--- src/rtl/serial_alu_ctrl_pkg.sv ---
// rtl/serial_alu_ctrl_pkg.sv - shared state encoding and default sizing for serial_alu_ctrl
package serial_alu_ctrl_pkg;

  localparam int DEFAULT_WIDTH = 32;
  localparam int DEFAULT_CNT_W = 5;

  typedef enum logic [1:0] {
    IDLE = 2'd0,
    RUN  = 2'd1,
    DONE = 2'd2
  } state_t;

endpackage

--- src/rtl/fa.sv ---
// rtl/fa.sv - single-bit full-adder cell
module fa (
  input  logic a,
  input  logic b,
  input  logic ci,
  output logic s,
  output logic co
);

  assign s  = a ^ b ^ ci;
  assign co = (a & b) | (a & ci) | (b & ci);

endmodule

--- src/rtl/serial_alu_ctrl.sv ---
// rtl/serial_alu_ctrl.sv - bit-serial add/subtract controller; SERIAL_ALU_COMPARE_EN adds isNotEqual/isLessThan
module serial_alu_ctrl
  import serial_alu_ctrl_pkg::*;
#(
  parameter int WIDTH = DEFAULT_WIDTH,
  parameter int CNT_W = DEFAULT_CNT_W
) (
  input  logic             clock,
  input  logic             reset_n,
  input  logic             in_valid,
  output logic             in_ready,
  input  logic [WIDTH-1:0] data_operandA,
  input  logic [WIDTH-1:0] data_operandB,
  input  logic             ctrl_sub,
  output logic             out_valid,
  input  logic             out_ready,
  output logic [WIDTH-1:0] data_result,
  output logic             carry_out,
  output logic             overflow,
  output logic             isNotEqual,
  output logic             isLessThan
);

  state_t           state_q, state_d;
  logic [CNT_W-1:0] cnt_q, cnt_d;
  logic             carry_q, carry_d;
  logic [WIDTH-1:0] a_sh_q, a_sh_d;
  logic [WIDTH-1:0] b_sh_q, b_sh_d;
  logic [WIDTH-1:0] res_q, res_d;
  logic             carry_out_q, carry_out_d;
  logic             overflow_q, overflow_d;
  logic             in_ready_q, in_ready_d;
  logic             out_valid_q, out_valid_d;

  logic             fa_s;
  logic             fa_co;
  logic             accept;
  logic             last_bit;

  // The one adder cell, fed from the LSBs of the shifting operands and the carry register.
  fa u_fa (
    .a  (a_sh_q[0]),
    .b  (b_sh_q[0]),
    .ci (carry_q),
    .s  (fa_s),
    .co (fa_co)
  );

  assign accept   = (state_q == IDLE) && in_valid && in_ready_q;
  assign last_bit = (state_q == RUN) && (cnt_q == CNT_W'(WIDTH - 1));

  // Sequencing: capture on accept, one bit per RUN cycle, hold result in DONE until taken.
  always_comb begin
    state_d     = state_q;
    cnt_d       = cnt_q;
    carry_d     = carry_q;
    a_sh_d      = a_sh_q;
    b_sh_d      = b_sh_q;
    res_d       = res_q;
    carry_out_d = carry_out_q;
    overflow_d  = overflow_q;
    case (state_q)
      IDLE: begin
        if (accept) begin
          a_sh_d  = data_operandA;
          b_sh_d  = data_operandB ^ {WIDTH{ctrl_sub}};
          carry_d = ctrl_sub;
          cnt_d   = '0;
          state_d = RUN;
        end
      end
      RUN: begin
        a_sh_d  = {1'b0, a_sh_q[WIDTH-1:1]};
        b_sh_d  = {1'b0, b_sh_q[WIDTH-1:1]};
        res_d   = {fa_s, res_q[WIDTH-1:1]};
        carry_d = fa_co;
        if (last_bit) begin
          // carry_q here is the carry into the MSB; XOR with the carry out gives signed overflow.
          carry_out_d = fa_co;
          overflow_d  = carry_q ^ fa_co;
          state_d     = DONE;
        end else begin
          cnt_d = cnt_q + CNT_W'(1);
        end
      end
      DONE: begin
        if (out_ready) begin
          state_d = IDLE;
        end
      end
      default: state_d = IDLE;
    endcase
    in_ready_d  = (state_d == IDLE);
    out_valid_d = (state_d == DONE);
  end

  // State and datapath registers; reset drops any operation in flight.
  always_ff @(posedge clock) begin
    if (!reset_n) begin
      state_q     <= IDLE;
      cnt_q       <= '0;
      carry_q     <= 1'b0;
      a_sh_q      <= '0;
      b_sh_q      <= '0;
      res_q       <= '0;
      carry_out_q <= 1'b0;
      overflow_q  <= 1'b0;
      in_ready_q  <= 1'b0;
      out_valid_q <= 1'b0;
    end else begin
      state_q     <= state_d;
      cnt_q       <= cnt_d;
      carry_q     <= carry_d;
      a_sh_q      <= a_sh_d;
      b_sh_q      <= b_sh_d;
      res_q       <= res_d;
      carry_out_q <= carry_out_d;
      overflow_q  <= overflow_d;
      in_ready_q  <= in_ready_d;
      out_valid_q <= out_valid_d;
    end
  end

  assign in_ready    = in_ready_q;
  assign out_valid   = out_valid_q;
  assign data_result = res_q;
  assign carry_out   = carry_out_q;
  assign overflow    = overflow_q;

`ifdef SERIAL_ALU_COMPARE_EN
  logic sub_q, sub_d;
  logic sticky_q, sticky_d;
  logic is_ne_q, is_ne_d;
  logic is_lt_q, is_lt_d;

  // Compare flags: sticky OR of difference bits, and sign-of-difference corrected by overflow.
  always_comb begin
    sub_d    = sub_q;
    sticky_d = sticky_q;
    is_ne_d  = is_ne_q;
    is_lt_d  = is_lt_q;
    if (accept) begin
      sub_d    = ctrl_sub;
      sticky_d = 1'b0;
    end else if (state_q == RUN) begin
      sticky_d = sticky_q | (sub_q & fa_s);
      if (last_bit) begin
        is_ne_d = sub_q & (sticky_q | fa_s);
        is_lt_d = sub_q & (fa_s ^ carry_q ^ fa_co);
      end
    end
  end

  // Compare flag registers.
  always_ff @(posedge clock) begin
    if (!reset_n) begin
      sub_q    <= 1'b0;
      sticky_q <= 1'b0;
      is_ne_q  <= 1'b0;
      is_lt_q  <= 1'b0;
    end else begin
      sub_q    <= sub_d;
      sticky_q <= sticky_d;
      is_ne_q  <= is_ne_d;
      is_lt_q  <= is_lt_d;
    end
  end

  assign isNotEqual = is_ne_q;
  assign isLessThan = is_lt_q;
`else
  assign isNotEqual = 1'b0;
  assign isLessThan = 1'b0;
`endif

endmodule
--- config.mk ---
export PLATFORM = ihp-sg13g2
export DESIGN_NAME = serial_alu_ctrl
export DESIGN_NICKNAME = d
export VERILOG_FILES = /design/src/rtl/serial_alu_ctrl_pkg.sv /design/src/rtl/fa.sv /design/src/rtl/serial_alu_ctrl.sv
export SDC_FILE = /design/constraint.sdc
export NUM_CORES = 1
export LEC_CHECK = 0
export ABC_AREA = 1
export BUFFER_PORTS_ARGS = -buffer_cell sg13g2_buf_2
export CORE_MARGIN = 20
export CORE_UTILIZATION = 40
export DETAILED_ROUTE_END_ITERATION = 16
export PLACE_DENSITY = 0.67
export SLEW_MARGIN = 10
export SYNTH_ARGS = -nofsm -noshare
export SYNTH_HDL_FRONTEND = slang
export SYNTH_SLANG_ARGS = --single-unit
--- constraint.sdc ---
create_clock -name clock -period 0.9 [get_ports clock]
set_input_delay 0.18 -clock clock [delete_from_list [all_inputs] [get_ports clock]]
set_output_delay 0.18 -clock clock [all_outputs]
set_load 0.03 [all_outputs]
Yosys cells after proc, flatten, opt, wreduce, memory -nomap -nowiden
Index checks and enable logic that the tools add are counted.
- bitwise logic cells: 9
- equal/unequal tests: 6
- reductions and logical operators: 9
- muxes and demuxes: 13
- add/subtract/negate cells: 1
- operators by type and width (kind ; count):
    32-bit one-hot mux with 2 select lines ; 2
    32-bit two-way mux ; 2
    32-bit XOR ; 1
    5-bit two-way mux ; 2
    5-bit one-hot mux with 2 select lines ; 1
    2-bit two-way mux ; 3
    2-bit one-hot mux with 3 select lines ; 1
    5-bit by 1-bit adder with 5-bit output, second input constant ; 1
    5-bit == test, second input constant ; 1
    2-bit == test, second input constant ; 2
    2-bit zero test ; 2
    2-bit != test, second input constant ; 2
    2-bit AND reduction ; 2
    1-bit AND ; 3
    1-bit logical AND ; 3
    3-bit AND reduction ; 1
    1-bit XOR ; 3
    2-bit by 1-bit == test with 1-bit output, second input constant ; 1
    1-bit OR ; 2
    1-bit one-hot mux with 2 select lines ; 1
    2-bit nonzero test ; 1
    1-bit two-way mux ; 1
- word-level logic and storage cells: 48
- input port bits: 69
- flip-flop bits (word level): 108

Depth between registers and ports, before layout
Gate-level depths: netlist (run 1).
- depth after elaboration: 6
- mapped depth: 9
- depth with buffers taken out: 7

Cells and area by module
Synthesis (run 1) repeated with hierarchy kept, for this count alone.
- cells, all modules: 585
- area total of the unflattened synthesis: 9825.6 µm²
- modules (own cells, without submodules) (module ; instances ; area each (µm²) ; cells each):
    serial_alu_ctrl ; 1 ; 9762.1 ; 578
    fa ; 1 ; 63.5 ; 7

Worst setup path after synthesis (run 1)
OpenSTA, ideal clock, no wires.
- path type: register to register
- from: register state_q[1]
- to: register b_sh_q[31]
- stages on the path, launching flop included: 7
- clock period less this slack: 0.960 ns
- data arrival time: 0.834 ns
- slack: -0.060 ns
- cell sequence: dfrbpq_1 > inv_1 > nand2_2 > buf_4 > buf_1 > nand3_1 > a21oi_1
- longest elaborated chain between the ends: 5
- elaborated cells on any way between the ends: 8
- ends and longest elaborated chain (what ; RTL line ; source):
    start, declared ; serial_alu_ctrl.sv:24 ; state_t state_q, state_d;
    start signal, assigned ; serial_alu_ctrl.sv:111 ; state_q <= state_d;
    2-bit zero test ; serial_alu_ctrl.sv:49, serial_alu_ctrl.sv:62 ;
    1-bit logical AND (2 in a row) ; serial_alu_ctrl.sv:49 ; assign accept = (state_q == IDLE) && in_valid && in_ready_q;
    2-bit != test (no line) ; -- ;
    2-bit AND reduction (no line) ; -- ;
    end signal, assigned ; serial_alu_ctrl.sv:115 ; b_sh_q <= b_sh_d;
    end, declared ; serial_alu_ctrl.sv:28 ; logic [WIDTH-1:0] b_sh_q, b_sh_d;
Parallel ways exist; a longest one is shown, timed or not.
A chain may end at the register's enable or synchronous reset.

Worst setup path in the final report (run 1)
- from: register state_q[1]
- to: register b_sh_q[5]
Same word-level chain as after synthesis.

==> results of run 1 <==
flip-flops by register name (all words and copies together), names as in the netlist:
name / flops
a_sh_q: 32
b_sh_q: 32
carry_out: 1
carry_q: 1
cnt_q: 5
data_result: 32
in_ready: 1
overflow: 1
state_q: 2
metrics by stage:
stage               utilization  hold slack (ps)  worst slack [ps]
CTS                       0.581             50.5             -87.0
finish                    0.619             71.4              -105
detailed placement        0.527              296              -253
global route              0.619             58.5              -141
global placement          0.526              287             -60.3
floorplan                     -              279             -8.29
logic make-up (layout without fill, tap and decap cells):
kind of cell | Yosys count | after routing | share of synthesized area
and+or+nand+nor | 191 | 191 | 0.158
buffers and inverters | 70 | 271 | 0.0660
xor gates and xnor gates | 33 | 33 | 0.0507
DFF | 107 | 107 | 0.555
other | 2 | 109 | 0.00154
AOI/OAI and AO/OA | 175 | 175 | 0.169
power by group:
| part | switching (W) | internal (W) |
|---|---|---|
| clock | 0.00140 | 0.00280 |
| sequential | 0.000155 | 0.00693 |
| combinational | 0.000891 | 0.000923 |
worst max path at each step:
stage                from    endpoint  slack [ps]  cells past startpoint
4_1_cts        state_q[0]  a_sh_q[30]         -90                      8
2_1_floorplan  state_q[1]  a_sh_q[14]          -8                      8
3_5_place_dp     in_valid  b_sh_q[14]        -250                      9
6_report       state_q[1]   b_sh_q[5]        -110                      8
3_3_place_gp     in_valid  b_sh_q[21]         -60                      8
5_1_grt        state_q[1]  a_sh_q[12]        -140                      8
final cells by class:
cell class	instances	area, um2
Multi-Input combinational cell	399	3870
Clock buffer	27	822
Inverter	25	160
Timing Repair Buffer	214	3060
Clock inverter	5	27.2
Fill cell	1139	8590
Tie cell	109	791
Sequential cell	107	5250
worst register-to-register path, delay by kind of cell, from the launching register on:
family          cells  stage delay [ps]
simple gates        3              270
buf+inv             3              270
flops               1              190
compound gates      2              150
metal layers:
metal | vias to the layer above | global-route usage
Metal5 | - | 0
Metal4 | 4 | 0
Metal3 | 86 | 0.112
Metal2 | 2057 | 0.168
Metal1 | 2510 | -
repair_timing:
| item | in CTS | in global routing |
|---|---|---|
| setup buffers | 5 | 18 |
| gates resized for setup | 48 | 90 |
| endpoints found under the setup margin | 91 | 99 |
| pin swaps | 10 | 28 |
placed cells by master (no fill, tap or decap), types with 4 or more instances in the layout:
master / instances
xnor2_1: 31
tiehi: 107
buf_4: 8
nand2b_1: 4
a21oi_2: 23
buf_16: 34
buf_1: 48
nor3_1: 26
nor2_1: 75
nand2_1: 28
inv_1: 27
nand3_1: 10
buf_2: 116
a21oi_1: 53
nor3_2: 8
nor2_2: 24
nand2_2: 12
dfrbpq_1: 104
o21ai_1: 96
buf_8: 35
==> flow_metrics.env, run 1 <==
export IMPL_core_rowCount=39
export IMPL_ys_top_cells_by_area="dfrbpq_1 55%, o21ai_1 9.2%, nor2_1 7.4%"
export IMPL_rsz0062_at_grt="true"
export IMPL_setup_ws_ps=-105
export IMPL_gp_congestion=0.526
export IMPL_numCtsBuffers=17
export IMPL_grt_total_usage=0.0686
export IMPL_synth_cell_type_count=25
export IMPL_synth_top_area_cell="dfrbpq_1"
export IMPL_crit_required_ps=1070
export IMPL_coreArea_um2=22600
export IMPL_cpLargestDelayFamily="simple AND/OR/NAND/NOR gates"
export IMPL_max_freq_mhz=995
export IMPL_ys_seq_area_frac=0.555
export IMPL_drcViolationCount=0
export IMPL_drv_cap=0
export IMPL_clock_sinks=107
export IMPL_drt_wirelength_per_cell_um=22.6
export IMPL_via_count=4657
export IMPL_grt_pass1_vias=4804
export IMPL_clk_path_buf_depth=2
export IMPL_cts_tree="built"
export IMPL_finalSetupViolCount=85
export IMPL_worstHoldStart="data_operandA[22]"
export IMPL_syn_area_um2=9450
export IMPL_drive_gt1_frac=0.301
export IMPL_finClkSkew_ps=8.45
export IMPL_vias_per_cell=5.26
export IMPL_leakage_nw=653
export IMPL_ir_drop_uv=32200
export IMPL_power_total_w=0.0131
export IMPL_taps=0
export IMPL_cp_end_kind="flop"
export IMPL_synth_ff_type="dfrbpq_1"
export IMPL_syn_avg_cell_area_um2=16.4
export IMPL_cp_cell_sequence="nor2_2, nor2b_2, inv_4, buf_4, buf_8, o21ai_1, a21oi_1, nor2_1"
export IMPL_r2r_setup_slack_ps=-110
export IMPL_finalWirelength_um=20000
export IMPL_grt_pass1_wl_um=29900
export IMPL_antenna_found_initial=0
export IMPL_synth_seq_cells=107
export IMPL_timing_worst_setup_path_type="flop to flop"
export IMPL_outcome="finished with violations"
export IMPL_dr_wl_metal3_um=8800
export IMPL_drv_slew=0
export IMPL_wirelength_metal2_um=10800
export IMPL_drv_fanout=1
export IMPL_r2r_start="state_q[1]"
export IMPL_placed_cells=835
export IMPL_syn_to_final_growth_pct=47.9
export IMPL_synthCells=578
export IMPL_clkLatencyLatePin_ps=300
export IMPL_fp_dieArea_um2=37500
export IMPL_hold_end="a_sh_q[22]"
export IMPL_ant_nets=0
export IMPL_first_pass_iters=4
export IMPL_r2r_end="b_sh_q[5]"
export IMPL_die_y_um=194
export IMPL_reg2reg_depth=8
export IMPL_synth_warnings=1
export IMPL_yosysMostFrequentCell="dfrbpq_1"
export IMPL_num_io_pins=107
export IMPL_maxSlewHeadroom=0.923
export IMPL_wl_metal4_um=368
export IMPL_clockRootBuffer="buf_8"
export IMPL_p_per_area_nw_per_um2=937
export IMPL_crit_slowest_cell="dfrbpq_2"
export IMPL_htreeDepth=4
export IMPL_grt_max_degree=17
export IMPL_cp_max_fo=8
export IMPL_holdBufCountCts=0
export IMPL_hold_path_class="primary input to flop"
export IMPL_dr_max_layer_used="Metal5"
export IMPL_final_cell_area_um2=14000
export IMPL_io_buffers=104
export IMPL_die_width_um=194
export IMPL_nets=942
export IMPL_period_needed_ps=1010
export IMPL_hold_viol_final=0
export IMPL_synth_top_area_frac=0.555
export IMPL_worst_pin_slew_ps=192
export IMPL_start_util=0.419
export IMPL_hold_depth=3
export IMPL_critPathLaunchType="flop"
export IMPL_violations="fanout limit, setup timing"
export IMPL_synth_commonest_cells="107 x dfrbpq_1, 97 x nor2_1, 96 x o21ai_1, 75 x a21oi_1, 39 x nand2_1"
export IMPL_grt_overflow_total=0
export IMPL_hpwl_um=14700
export IMPL_tns_ps=-5420
export IMPL_finalCritPeriodShare=1.12
export IMPL_max_stage_delay_ps=190
export IMPL_instances_no_fill=886
export IMPL_cts_clk_slew_worst_paths_ps=30
export IMPL_crit_buf_inv=3
export IMPL_worstPathArrival_ps=1180
export IMPL_dpl_instance_area_um2=11900
export IMPL_antenna_cells=0
export IMPL_drt_iter0_drc=281
(Power assumes the default switching activity.)
==> run 2: changes to the inputs <==
- BUFFER_PORTS_ARGS: -buffer_cell sg13g2_buf_2 -> -buffer_cell sg13g2_buf_4
- CTS_CLUSTER_SIZE: not set -> 8
- PLACE_DENSITY: 0.67 -> 0.65
- clock period: 0.9 -> 1.2 ns (I/O delays scaled with it)
==> run 2 against run 1 <==
Compared with the run above: the flow finishes with violations (fanout limit); critical path depth decreased by 1; clock-buffer cell count fell by 10; fmax decreased by 6.1%; wire length is 9.6% lower; sequential power decreased by 25%; critical endpoint is now a_sh_q[11]; clock skew grew 0.62 ps; sequential share of layout area grew 3.7 points; hold slack better by 53 ps; die area did not move; global-route usage down 0.31 points; core utilization is 5.6 points lower.
==> flow_metrics.env, run 2 (synthesis results as in run 1) <==
export IMPL_outcome="finished with violations"
export IMPL_violations="fanout limit"
export IMPL_p_per_area_nw_per_um2=731
export IMPL_die_y_um=194
export IMPL_taps=0
export IMPL_holdBufCountCts=0
export IMPL_cpMostUsedCell="buf_1"
export IMPL_ir_drop_uv=16200
export IMPL_grt_pass1_vias=4551
export IMPL_leakage_nw=700
export IMPL_setup_ws_ps=129
export IMPL_final_cell_mix="108 x buf_4, 107 x dfrbpq_1, 107 x tiehi"
export IMPL_grt_overflow_total=0
export IMPL_start_util=0.419
export IMPL_fillCellCount=1240
export IMPL_clockRootBuffer="buf_8"
export IMPL_drv_slew=0
export IMPL_htreeDepth=4
export IMPL_maxSlewHeadroom=0.917
export IMPL_crit_required_ps=1360
export IMPL_drive_gt1_frac=0.177
export IMPL_via_count=4339
export IMPL_cp_end_kind="flop"
export IMPL_clock_sinks=107
export IMPL_crit_buf_inv=4
export IMPL_gp_congestion=0.532
export IMPL_io_buffers=104
export IMPL_max_stage_delay_ps=200
export IMPL_syn_to_final_growth_pct=34.5
export IMPL_critPathLaunchType="flop"
export IMPL_hpwl_um=14500
export IMPL_drt_iter0_drc=189
export IMPL_finalWirelength_um=18100
export IMPL_cpLargestDelayFamily="buffers and inverters"
export IMPL_clkLatencyLatePin_ps=300
export IMPL_first_pass_iters=4
export IMPL_cp_cell_sequence="inv_1, nand2_2, buf_1, buf_1, buf_1, o21ai_1, nor3_1"
export IMPL_finalCritPeriodShare=0.892
export IMPL_hold_viol_final=0
export IMPL_max_freq_mhz=934
export IMPL_grt_total_usage=0.0655
export IMPL_core_rowCount=39
export IMPL_tns_ps=0
export IMPL_finClkSkew_ps=9.07
export IMPL_cts_clk_slew_worst_paths_ps=30
export IMPL_final_common_cell="buf_4"
export IMPL_hold_path_class="primary input to flop"
export IMPL_worst_pin_slew_ps=208
export IMPL_antenna_found_initial=0
export IMPL_timing_worst_setup_path_type="flop to flop"
export IMPL_drcViolationCount=0
export IMPL_grt_pass1_wl_um=28300
export IMPL_period_needed_ps=1070
export IMPL_numCtsBuffers=17
export IMPL_rsz0062_at_grt="false"
export IMPL_fp_dieArea_um2=37500
export IMPL_utilization=0.563
export IMPL_clk_path_buf_depth=2
export IMPL_antenna_cells=0
export IMPL_grt_max_degree=17
export IMPL_cts_tree="built"
export IMPL_nets=907
export IMPL_cp_max_fo=6
export IMPL_num_io_pins=107
export IMPL_finalSetupViolCount=0
export IMPL_die_width_um=194
export IMPL_vias_per_cell=5.16
export IMPL_drv_cap=0
export IMPL_worstPathArrival_ps=1230
export IMPL_crit_slowest_cell="dfrbpq_1"
export IMPL_drv_fanout=1
export IMPL_dpl_worst_slack_ps=49.4
export IMPL_ant_nets=0
export IMPL_drt_wirelength_per_cell_um=21.5
export IMPL_coreArea_um2=22600
==> run 2: cell count changes in the layout (fill, tap and decap cells not counted), sizes merged <==
cell,before,now
buf,241,196
==> run 2: cell type report <==
class                      instances  area [um2]  share of cell area
multi-input combinational        399        3580               0.281
tie                              109         791              0.0622
clock inverter                     5        27.2             0.00214
sequential                       107        5240               0.412
timing repair buffer             179        2180               0.172
clock buffer                      17         749              0.0589
inverter                          25         149              0.0117
==> run 2: through the flow <==
| stage | area [um2] | instances | power (W) | hold slack (ps) |
|---|---|---|---|---|
| 3_5_place_dp | 11900 | 817 | 0.00633 | 297 |
| 2_1_floorplan | 10200 | 685 | 0.00592 | 279 |
| 3_3_place_gp | 11900 | 817 | 0.00631 | 285 |
| 4_1_cts | 12700 | 839 | 0.00937 | 105 |
| 5_1_grt | 12700 | 841 | 0.00962 | 101 |
| 6_report | 12700 | 841 | 0.00930 | 124 |
==> run 2: power breakdown <==
part	switching, W	internal, W	total (W)
Clock	0.00100	0.00201	0.00301
Combinational	0.000551	0.000435	0.000987
Sequential	0.000110	0.00519	0.00530
Total	0.00166	0.00764	0.00930
==> run 2: tightest hold or removal path, cell delays in order <==
cell and delay [ps]:
buf_4 60, nor2_1 60, nor3_1 40
==> run 2: metal layers <==
layer | GRT usage | vias to the layer above | wire [um]
Metal2 | 0.159 | 1867 | 9570
Metal5 | 0 | - | 0
Metal3 | 0.108 | 45 | 8320
Metal4 | 0.000360 | 0 | 179
Metal1 | - | 2427 | -
==> run 2: worst paths after layout <==
check	start	end	slack (ps)	cells past startpoint
max reg2reg	state_q[1]	a_sh_q[11]	130	7
min	data_operandA[24]	a_sh_q[24]	120	3
min reg2reg	b_sh_q[9]	b_sh_q[9]	300	2
max	state_q[1]	a_sh_q[11]	130	7
==> run 2: what timing repair did <==
item / CTS / global route
gates resized for setup: 0 / 4
endpoints found under the setup margin: 0 / 33
endpoints found under the hold margin: 0 / 0
setup buffers: 0 / 2
==> run 3: changes to the inputs <==
- CTS_BUF_LIST: not set -> sg13g2_buf_2
- PLACE_DENSITY: 0.65 -> 0.68
==> run 3 against run 2 <==
Compared with the run above: the run still ends with fanout limit unresolved; clock skew up 1.0 ps; die area unchanged; hold slack worse by 49 ps; largest cell class unchanged; largest power group unchanged.
==> flow_metrics.env, run 3 (synthesis results as in run 1) <==
export IMPL_outcome="finished with violations"
export IMPL_violations="fanout limit"
export IMPL_die_width_um=194
export IMPL_grt_pass1_vias=4569
export IMPL_period_needed_ps=1100
export IMPL_worstHoldStart="data_operandA[19]"
export IMPL_grt_pass1_wl_um=27600
export IMPL_cts_setup_buffers=0
export IMPL_combinationalPowerShare=0.136
export IMPL_syn_to_final_growth_pct=28.1
export IMPL_leakage_nw=716
export IMPL_clk_path_buf_depth=2
export IMPL_p_per_area_nw_per_um2=599
export IMPL_path_depth=7
export IMPL_cp_end_kind="flop"
export IMPL_ir_drop_uv=7070
export IMPL_cp_cell_sequence="nor2_1, nor2b_2, inv_2, buf_1, o21ai_1, a21oi_1, nor2_1"
export IMPL_clkPwrFrac=0.141
export IMPL_drt_wirelength_per_cell_um=20.9
export IMPL_numCtsBuffers=17
export IMPL_num_io_pins=107
export IMPL_nets=905
export IMPL_r2r_end="b_sh_q[21]"
export IMPL_internal_power_w=0.00586
export IMPL_antenna_found_initial=0
export IMPL_htreeDepth=4
export IMPL_cpMostUsedCell="nor2_1"
export IMPL_hold_path_class="primary input to flop"
export IMPL_final_cell_mix="107 x dfrbpq_1, 107 x tiehi, 105 x buf_4"
export IMPL_drv_slew=0
export IMPL_instances_no_fill=839
export IMPL_hold_depth=3
export IMPL_fillCellCount=1294
export IMPL_taps=0
export IMPL_cpLargestDelayFamily="buffers and inverters"
export IMPL_drv_cap=0
export IMPL_finalWirelength_um=17600
export IMPL_hpwl_um=14200
export IMPL_r2r_setup_slack_ps=100
export IMPL_critPathLaunchType="flop"
export IMPL_clock_sinks=107
export IMPL_clkLatencyLatePin_ps=340
export IMPL_r2r_start="state_q[0]"
export IMPL_reg2reg_depth=7
export IMPL_coreArea_um2=22600
export IMPL_finalCritPeriodShare=0.915
export IMPL_antenna_cells=0
export IMPL_p_sw_w=0.00139
export IMPL_max_stage_delay_ps=220
export IMPL_clockRootBuffer="buf_2"
export IMPL_crit_required_ps=1430
export IMPL_rsz0062_at_grt="false"
export IMPL_maxSlewHeadroom=0.922
export IMPL_swShare=0.192
export IMPL_first_pass_iters=4
export IMPL_io_buffers=104
export IMPL_fp_dieArea_um2=37500
export IMPL_cts_tree="built"
export IMPL_crit_buf_inv=2
export IMPL_worstPathArrival_ps=1320
export IMPL_core_rowCount=39
export IMPL_drcViolationCount=0
export IMPL_grt_total_usage=0.0635
export IMPL_grt_overflow_total=0
export IMPL_timing_worst_setup_path_type="flop to flop"
export IMPL_max_freq_mhz=911
export IMPL_drv_fanout=1
export IMPL_hold_end="a_sh_q[19]"
export IMPL_tns_ps=0
export IMPL_crit_slowest_cell="dfrbpq_1"
export IMPL_placed_cells=817
export IMPL_finClkSkew_ps=10.1
export IMPL_drt_iter0_drc=193
export IMPL_gp_congestion=0.523
export IMPL_grt_max_degree=17
export IMPL_hold_viol_final=0
export IMPL_via_count=4369
export IMPL_die_y_um=194
export IMPL_cts_clk_slew_worst_paths_ps=90
export IMPL_ant_nets=0
export IMPL_vias_per_cell=5.21
export IMPL_finalSetupViolCount=0
export IMPL_cp_max_fo=8
export IMPL_drive_gt1_frac=0.182
export IMPL_worst_pin_slew_ps=195
export IMPL_p_seq_frac=0.722
export IMPL_start_util=0.419
==> run 3: changes by cell type in the layout (fill, tap and decap cells not counted), sizes merged <==
cell  before  now
buf      196  194
==> run 3: tightest hold or removal path: stages <==
cell,delay [ps]
buf_4,60
nor2_1,60
nor3_1,40
==> run 3: worst max-delay path by stage <==
| stage | startpoint | to |
|---|---|---|
| after detailed placement | state_q[1] | a_sh_q[20] |
| after global routing | state_q[1] | a_sh_q[18] |
| after floorplan | state_q[1] | b_sh_q[31] |
| final | state_q[0] | b_sh_q[21] |
| after global placement | state_q[1] | a_sh_q[20] |
| after CTS | state_q[1] | a_sh_q[25] |
==> run 3: layout make-up <==
class                           count  area [um2]  area share
Sequential cell                   107        5240       0.433
Inverter                           25         149      0.0123
Clock buffer                       17         154      0.0127
Timing Repair Buffer              177        2180       0.180
Multi-Input combinational cell    399        3570       0.295
Tie cell                          109         791      0.0653
Clock inverter                      5        27.2     0.00225
==> run 3: through the flow <==
stage	total power [W]	instance area, um2	hold WS (ps)	utilization	setup WS (ps)
detailed placement	0.00633	11900	299	0.528	17.7
CTS	0.00730	12100	45.2	0.536	15.1
finish	0.00725	12100	75.4	0.537	102
floorplan	0.00592	10200	279	-	240
global route	0.00752	12100	15.5	0.537	2.32
global placement	0.00631	11900	290	0.528	18.6
==> run 3: metal layers <==
| metal | track usage | vias up | routed length, um |
|---|---|---|---|
| Metal5 | 0 | - | 0 |
| Metal4 | 0 | 0 | 362 |
| Metal3 | 0.111 | 64 | 8320 |
| Metal2 | 0.147 | 1898 | 8890 |
| Metal1 | - | 2407 | - |
==> run 3: power by group through the flow <==
stage / sequential, W / combinational (W) / clock (W)
after floorplan: 0.00539 / 0.000531 / 0
after global placement: 0.00534 / 0.000963 / 0
after detailed placement: 0.00535 / 0.000984 / 0
after CTS: 0.00523 / 0.000988 / 0.00108
after global routing: 0.00524 / 0.00110 / 0.00118
final: 0.00524 / 0.000989 / 0.00103
==> run 3: repair_timing <==
action	4_1_cts	5_1_grt
gates resized for setup	1	8
pin swaps	0	0
hold buffers	0	0
endpoints found under the hold margin	0	0
setup endpoints to repair	4	33
